File: config.mk
export PLATFORM = ihp-sg13g2
export DESIGN_NAME = data_memory_sized
export DESIGN_NICKNAME = d
export VERILOG_FILES = /design/src/rtl/data_memory_sized.sv
export SDC_FILE = /design/constraint.sdc
export NUM_CORES = 2
export LEC_CHECK = 0
export BUFFER_PORTS_ARGS = -buffer_cell sg13g2_buf_2
export CAP_MARGIN = 20
export CORE_ASPECT_RATIO = 1.5
export CORE_MARGIN = 17
export CORE_UTILIZATION = 51
export CTS_BUF_LIST = sg13g2_buf_4
export DETAILED_ROUTE_END_ITERATION = 10
export PLACE_DENSITY = 0.69
export SYNTH_ARGS = -nofsm -noshare
export SYNTH_HDL_FRONTEND = slang
export SYNTH_SLANG_ARGS = --single-unit
export TNS_END_PERCENT = 30
File: constraint.sdc
create_clock -name clk -period 3.85 [get_ports clk]
set_input_delay 0.385 -clock clk [delete_from_list [all_inputs] [get_ports clk]]
set_output_delay 0.385 -clock clk [all_outputs]
set_load 0.01 [all_outputs]
File: src/rtl/data_memory_sized.sv
// Word-organised 32-bit data RAM with byte/half/word stores, sign/zero-extended loads,
// a valid/ready request, programmable wait states and a one-cycle response pulse.
module data_memory_sized #(
  parameter int DEPTH       = 64,
  parameter int ADDR_W      = 8,
  parameter int WAIT_STATES = 1
) (
  input  logic              clk,
  input  logic              rst_n,
  input  logic              req_valid,
  output logic              req_ready,
  input  logic              req_write,
  input  logic [1:0]        req_size,
  input  logic              req_signed,
  input  logic [ADDR_W-1:0] req_addr,
  input  logic [31:0]       req_wdata,
  output logic              rsp_valid,
  output logic [31:0]       rsp_rdata,
  output logic              rsp_err
);
  localparam int         IDX_W     = ADDR_W - 2;
  localparam logic [3:0] WAIT_INIT = (WAIT_STATES > 0) ? 4'(WAIT_STATES - 1) : 4'd0;
  localparam logic [1:0] SZ_BYTE   = 2'b00;
  localparam logic [1:0] SZ_HALF   = 2'b01;
  localparam logic [1:0] SZ_WORD   = 2'b10;

  typedef enum logic [1:0] {S_IDLE, S_WAIT, S_ACCESS, S_RESP} state_t;

  state_t            state_reg, state_next;
  logic [3:0]        wait_cnt_reg;
  logic              write_reg;
  logic              signed_reg;
  logic [1:0]        size_reg;
  logic [1:0]        lane_reg;
  logic [IDX_W-1:0]  idx_reg;
  logic [31:0]       wdata_reg;
  logic [31:0]       ram [DEPTH];

  logic              accept;
  logic              req_err;
  logic [IDX_W-1:0]  req_idx;
  logic [3:0]        byte_en;
  logic [31:0]       wr_word;
  logic [31:0]       rd_word;
  logic [7:0]        rd_byte;
  logic [15:0]       rd_half;
  logic [31:0]       load_data;

  assign req_ready = (state_reg == S_IDLE);
  assign rsp_valid = (state_reg == S_RESP);
  assign accept    = req_valid && req_ready;
  assign req_idx   = req_addr[ADDR_W-1:2];

  // Rejected requests never leave IDLE for the RAM path, so RAM cannot be corrupted.
  always_comb begin
    req_err = 1'b0;
    case (req_size)
      SZ_BYTE: req_err = 1'b0;
      SZ_HALF: req_err = req_addr[0];
      SZ_WORD: req_err = |req_addr[1:0];
      default: req_err = 1'b1;
    endcase
    if ({{(32-IDX_W){1'b0}}, req_idx} >= 32'(DEPTH))
      req_err = 1'b1;
  end

  always_comb begin
    state_next = state_reg;
    case (state_reg)
      S_IDLE: begin
        if (accept) begin
          if (req_err)               state_next = S_RESP;
          else if (WAIT_STATES > 0)  state_next = S_WAIT;
          else                       state_next = S_ACCESS;
        end
      end
      S_WAIT:   if (wait_cnt_reg == 4'd0) state_next = S_ACCESS;
      S_ACCESS: state_next = S_RESP;
      S_RESP:   state_next = S_IDLE;
      default:  state_next = S_IDLE;
    endcase
  end

  always_ff @(posedge clk or negedge rst_n) begin
    if (!rst_n) begin
      state_reg    <= S_IDLE;
      wait_cnt_reg <= 4'd0;
    end else begin
      state_reg <= state_next;
      if (accept)
        wait_cnt_reg <= WAIT_INIT;
      else if (state_reg == S_WAIT && wait_cnt_reg != 4'd0)
        wait_cnt_reg <= wait_cnt_reg - 4'd1;
    end
  end

  always_ff @(posedge clk) begin
    if (accept) begin
      write_reg  <= req_write;
      signed_reg <= req_signed;
      size_reg   <= req_size;
      lane_reg   <= req_addr[1:0];
      idx_reg    <= req_idx;
      wdata_reg  <= req_wdata;
    end
  end

  // Store data is replicated across lanes; byte enables pick the lanes that change.
  always_comb begin
    byte_en = 4'b1111;
    wr_word = wdata_reg;
    case (size_reg)
      SZ_BYTE: begin
        byte_en = 4'b0001 << lane_reg;
        wr_word = {4{wdata_reg[7:0]}};
      end
      SZ_HALF: begin
        byte_en = lane_reg[1] ? 4'b1100 : 4'b0011;
        wr_word = {2{wdata_reg[15:0]}};
      end
      default: begin
        byte_en = 4'b1111;
        wr_word = wdata_reg;
      end
    endcase
  end

  always_ff @(posedge clk) begin
    if (state_reg == S_ACCESS && write_reg) begin
      for (int b = 0; b < 4; b++) begin
        if (byte_en[b])
          ram[idx_reg][8*b +: 8] <= wr_word[8*b +: 8];
      end
    end
  end

  assign rd_word = ram[idx_reg];
  assign rd_half = lane_reg[1] ? rd_word[31:16] : rd_word[15:0];

  always_comb begin
    case (lane_reg)
      2'd0:    rd_byte = rd_word[7:0];
      2'd1:    rd_byte = rd_word[15:8];
      2'd2:    rd_byte = rd_word[23:16];
      default: rd_byte = rd_word[31:24];
    endcase
  end

  always_comb begin
    case (size_reg)
      SZ_BYTE: load_data = {{24{signed_reg & rd_byte[7]}}, rd_byte};
      SZ_HALF: load_data = {{16{signed_reg & rd_half[15]}}, rd_half};
      default: load_data = rd_word;
    endcase
  end

  always_ff @(posedge clk or negedge rst_n) begin
    if (!rst_n) begin
      rsp_rdata <= 32'd0;
      rsp_err   <= 1'b0;
    end else if (accept && req_err) begin
      rsp_rdata <= 32'd0;
      rsp_err   <= 1'b1;
    end else if (state_reg == S_ACCESS) begin
      rsp_rdata <= write_reg ? 32'd0 : load_data;
      rsp_err   <= 1'b0;
    end
  end

endmodule

==> results.md <==
Timing:
- Setup violations remaining at the end of the flow were counted as 0.
- In the finished design, the share of the clock period the worst path needs comes to 0.8071.
- Static timing analysis puts the maximum clock frequency at 321.8 MHz.
- Setup repair after global routing left no endpoint under its margin.
- The number of max-fanout violations in the final report is 0.
- In the final timing run, aggregate negative setup slack is 0 ns.
- The final hold violation count is 0.
- The total count of max-transition violations in the final report is 0.
- The final setup skew is 0.06004 ns.
- At the pin with the least slew margin, the transition time is 0.9331 ns.
- The normalized max-slew margin is 0.6279.
- The routed design could run at a clock period as short as 3.107 ns.

Power:
- The net switching power of the design is 0.02025 W.
- The ratio of total power to cell area is 364.1 nW/µm².
- The switching share of power is 0.2715.
- The proportion of power drawn by combinational gates is 0.312.
- The internal power summed over all cells is 0.05432 W.
- The leakage power total is 10670 nW.
- The proportion of power drawn by the clock network is 0.137.
- The part of the power in registers is 0.551.
- IR analysis of the VDD net gives a maximum drop of 25.17 mV.

Worst setup path:
- Counting cells, the worst reg-to-reg path comes to 11.
- The type of the worst setup path is reg -> reg.
- For the worst setup path, the data required time is 4.44 ns.
- At the worst endpoint, the arrival time is 3.69 ns.
- The sum of buffers and inverters on the critical path is 4.
- The family with the most delay on the worst path is compound AO/OA/AOI/OAI gates.
- The biggest cell delay along the critical path is 0.49 ns.
- Setup slack on the worst reg-to-reg path comes out at 0.74 ns.
- The signal on the critical path passes through buf_2 > buf_1 > buf_1 > buf_1 > mux4_1 > o21ai_1 > a221oi_1 > a21oi_1 > o21ai_1 > o21ai_1 > nand4_1.
- In this run the worst path has a maximum fanout of 7.
- The kind of start point of the critical path is a flip-flop.
- The worst setup path is captured at a flip-flop.
- The endpoint of the worst register-to-register path is rsp_rdata[1].
- The slowest stage of the critical path is the dfrbpq_1 cell.

Routing:
- Using the TritonRoute via totals, the vias-per-cell ratio works out to 6.432.
- The final route contains 73068 vias.
- The number of remaining DRC errors is 0.
- Dividing the detail-routed wire length by the instance count gives 36.91 µm.
- In this run, the number of DRC markers left after iteration 0 of detailed routing was 5745.
- The routed design has 419.3 mm of wire.
- The final antenna-violating net count is 0.
- The number of detailed-route iterations in the first pass is 6.

GRT:
- The first-pass GRT wire length is 595.3 mm.
- The initial antenna violation count is 5.
- The overall fraction of global-route tracks in use is 0.1294.
- The via count of the first global-routing pass came to 70742.
- The global-route congestion overflow total is 0.
- Entering global routing, the biggest net connects 9 pins.

Floorplanning:
- Measured along the x axis, the die boundary spans 524.6 µm.
- The floorplan step defined a die boundary enclosing 404000 µm².
- The initial utilization of the core area, before any placement, comes to 0.5124.
- The cell row count is 194.
- The design received a total of 0 well taps at floorplan.
- The number of I/O pins is 82.
- The y dimension of the die is 770.0 µm.
- The area of the placeable core is 359400 µm².

Min path:
- The worst hold path passes through 3 cells.
- For hold timing, the worst endpoint is wdata_reg[10].
- The origin of the worst min-delay path is req_wdata[10].
- The path class of the tightest hold or removal check is in -> reg.

Clocking:
- In this run the deepest clock path goes through 4 buffers.
- For this design, the sink count on the clock tree is 2137.
- Buffers inserted during clock tree synthesis total 421.
- The root buffer cell is buf_4.
- The H-tree depth is 6.
- The insertion delay of the later-clocked pin in the worst-skew pair is 0.74 ns.
- The total of cells resized after clock tree synthesis is 0.
- The total setup buffers inserted after CTS is 0.
- Clock-pin slew was measured on the worst setup and hold paths at 0.05 ns.
- TritonCTS built the clock tree.

Cells and area:
- The final net count is 11155.
- At the end of the flow the core is filled with cells to 0.5699.
- After routing the design area is 204800 µm².
- The fraction of layout cells with a size suffix above 1 is 0.06262.
- The number of flip-flops in the largest register is 2048.
- In the layout the commonest cells are 2137 x dfrbpq_1, 2098 x tiehi, 1575 x nand2_1.
- The library cell used most frequently in the layout, excluding fill and tap cells, is dfrbpq_1.
- Relative to the synthesized area, the layout overhead comes to 11.22%.

Synthesis:
- The share of the Yosys chip area taken by registers is 0.5685.
- The post-synthesis area per instance is 22.19 µm².
- The number of warnings printed during yosys synthesis is 1.
- The flip-flop and latch count after synthesis is 2137.
- The number of different library cells used by synthesis comes to 38.
- Synthesis produced 8298 cells.
- For this run, the leading register cell type out of synthesis is dfrbpq_1.
- The total standard cell area after synthesis is 184200 µm².

Run:
- Across the run, the number of max-cap violations was 0.

Placed design:
- The detailed placer's ending HPWL is 330.5 mm.
- Routability-driven placement finished with a final weighted congestion of 0.5622.
- Summing all placed instances gives a cell area of 196100 µm².
- The number of port buffers is 81.

Run status:
- The run finished with clean final reports.
-- routing by layer --
layer | part of all wire | global-route usage | routed length, µm
Metal5 | 0.0044 | 0.001279 | 1851
Metal4 | 0.076 | 0.01521 | 31740
Metal3 | 0.39 | 0.1823 | 163900
Metal2 | 0.53 | 0.3339 | 221900
-- cell usage after synthesis, types with 3 or more instances --
cell type,instances,area share
nand2b_1,63,0.0031
buf_8,130,0.017
a22oi_1,78,0.0046
a21oi_1,243,0.012
buf_16,15,0.0037
nor2b_1,55,0.0027
a221oi_1,16,0.0013
nand4_1,16,0.00095
buf_2,215,0.011
or3_1,3,0.00021
a21o_1,18,0.0012
buf_4,340,0.027
nand3_1,49,0.0024
dfrbpq_1,2137,0.57
nor2_1,338,0.013
mux4_1,564,0.12
mux2_1,710,0.070
inv_1,14,0.00041
and2_1,24,0.0012
or2_1,11,0.00054
or4_1,8,0.00063
nand2_2,12,0.00071
nand3b_1,7,0.00048
buf_1,268,0.011
nor4_1,10,0.00059
o21ai_1,1341,0.066
nor3_1,25,0.0012
nand2_1,1575,0.062
-- layout make-up --
cell class	count	area (µm²)
clock buffers	457	6633
tie cells	2098	15230
multi-input cells	5175	66780
fillers	18391	154600
flip-flops and latches	2137	104700
inverters	17	101.6
repair buffers	1258	10080
clock inverters	212	1272
diodes	6	32.66
-- timing repair --
item | CTS | global route
endpoints found under the hold margin | 60 | 0
hold buffers | 46 | 0
endpoints found under the setup margin | 0 | 0
-- worst max path at each step --
stage          startpoint      endpoint  depth (start not counted)  slack, ns
2_1_floorplan   flip-flop  rsp_rdata[0]                         12       2.09
3_3_place_gp    flip-flop  rsp_rdata[1]                         11       0.84
3_5_place_dp    flip-flop  rsp_rdata[5]                         12       0.83
4_1_cts         flip-flop  rsp_rdata[5]                         12       0.83
5_1_grt         flip-flop  rsp_rdata[1]                         11       0.65
6_report        flip-flop  rsp_rdata[1]                         11       0.74
-- logic make-up (layout without fill, tap and decap cells) --
family | count (synthesis) | in the layout | share of synthesized area
simple gates | 2202 | 2202 | 0.09062
flops | 2137 | 2137 | 0.5685
compound gates | 1697 | 1697 | 0.08521
mux | 1274 | 1274 | 0.1866
buf+inv | 985 | 1944 | 0.06885
xor+xnor | 2 | 2 | 0.0001576
other cells | 1 | 2104 | 0.00003941
-- power groups by stage --
| stage | clock (W) | sequential [W] | combinational, W |
|---|---|---|---|
| finish | 0.0102 | 0.0411 | 0.0233 |
| global placement | 0 | 0.0413 | 0.0227 |
| floorplan | 0 | 0.0403 | 0.0177 |
| global route | 0.0109 | 0.0415 | 0.0248 |
| detailed placement | 0 | 0.0415 | 0.0230 |
| CTS | 0.0101 | 0.0411 | 0.0231 |
-- stage by stage --
step | instances | power [W] | hold WS, ns | setup slack (ns)
2_1_floorplan | 10395 | 0.05798 | 0.2484 | 2.094
4_1_cts | 11354 | 0.07424 | 0.1169 | 0.8277
5_1_grt | 11354 | 0.07718 | 0.06516 | 0.6544
3_5_place_dp | 10639 | 0.06453 | 0.2684 | 0.8344
3_3_place_gp | 10639 | 0.06397 | 0.2619 | 0.8358
6_report | 11360 | 0.07458 | 0.2194 | 0.7428
-- worst reg2reg max path, stage delays in order, from the launching register on --
cell and delay, ns:
dfrbpq_1 0.49, buf_2 0.22, buf_1 0.21, buf_1 0.23
buf_1 0.28, mux4_1 0.20, o21ai_1 0.30, a221oi_1 0.29
a21oi_1 0.14, o21ai_1 0.20, o21ai_1 0.29, nand4_1 0.13
No activity file was read; power rests on OpenSTA's default activity.
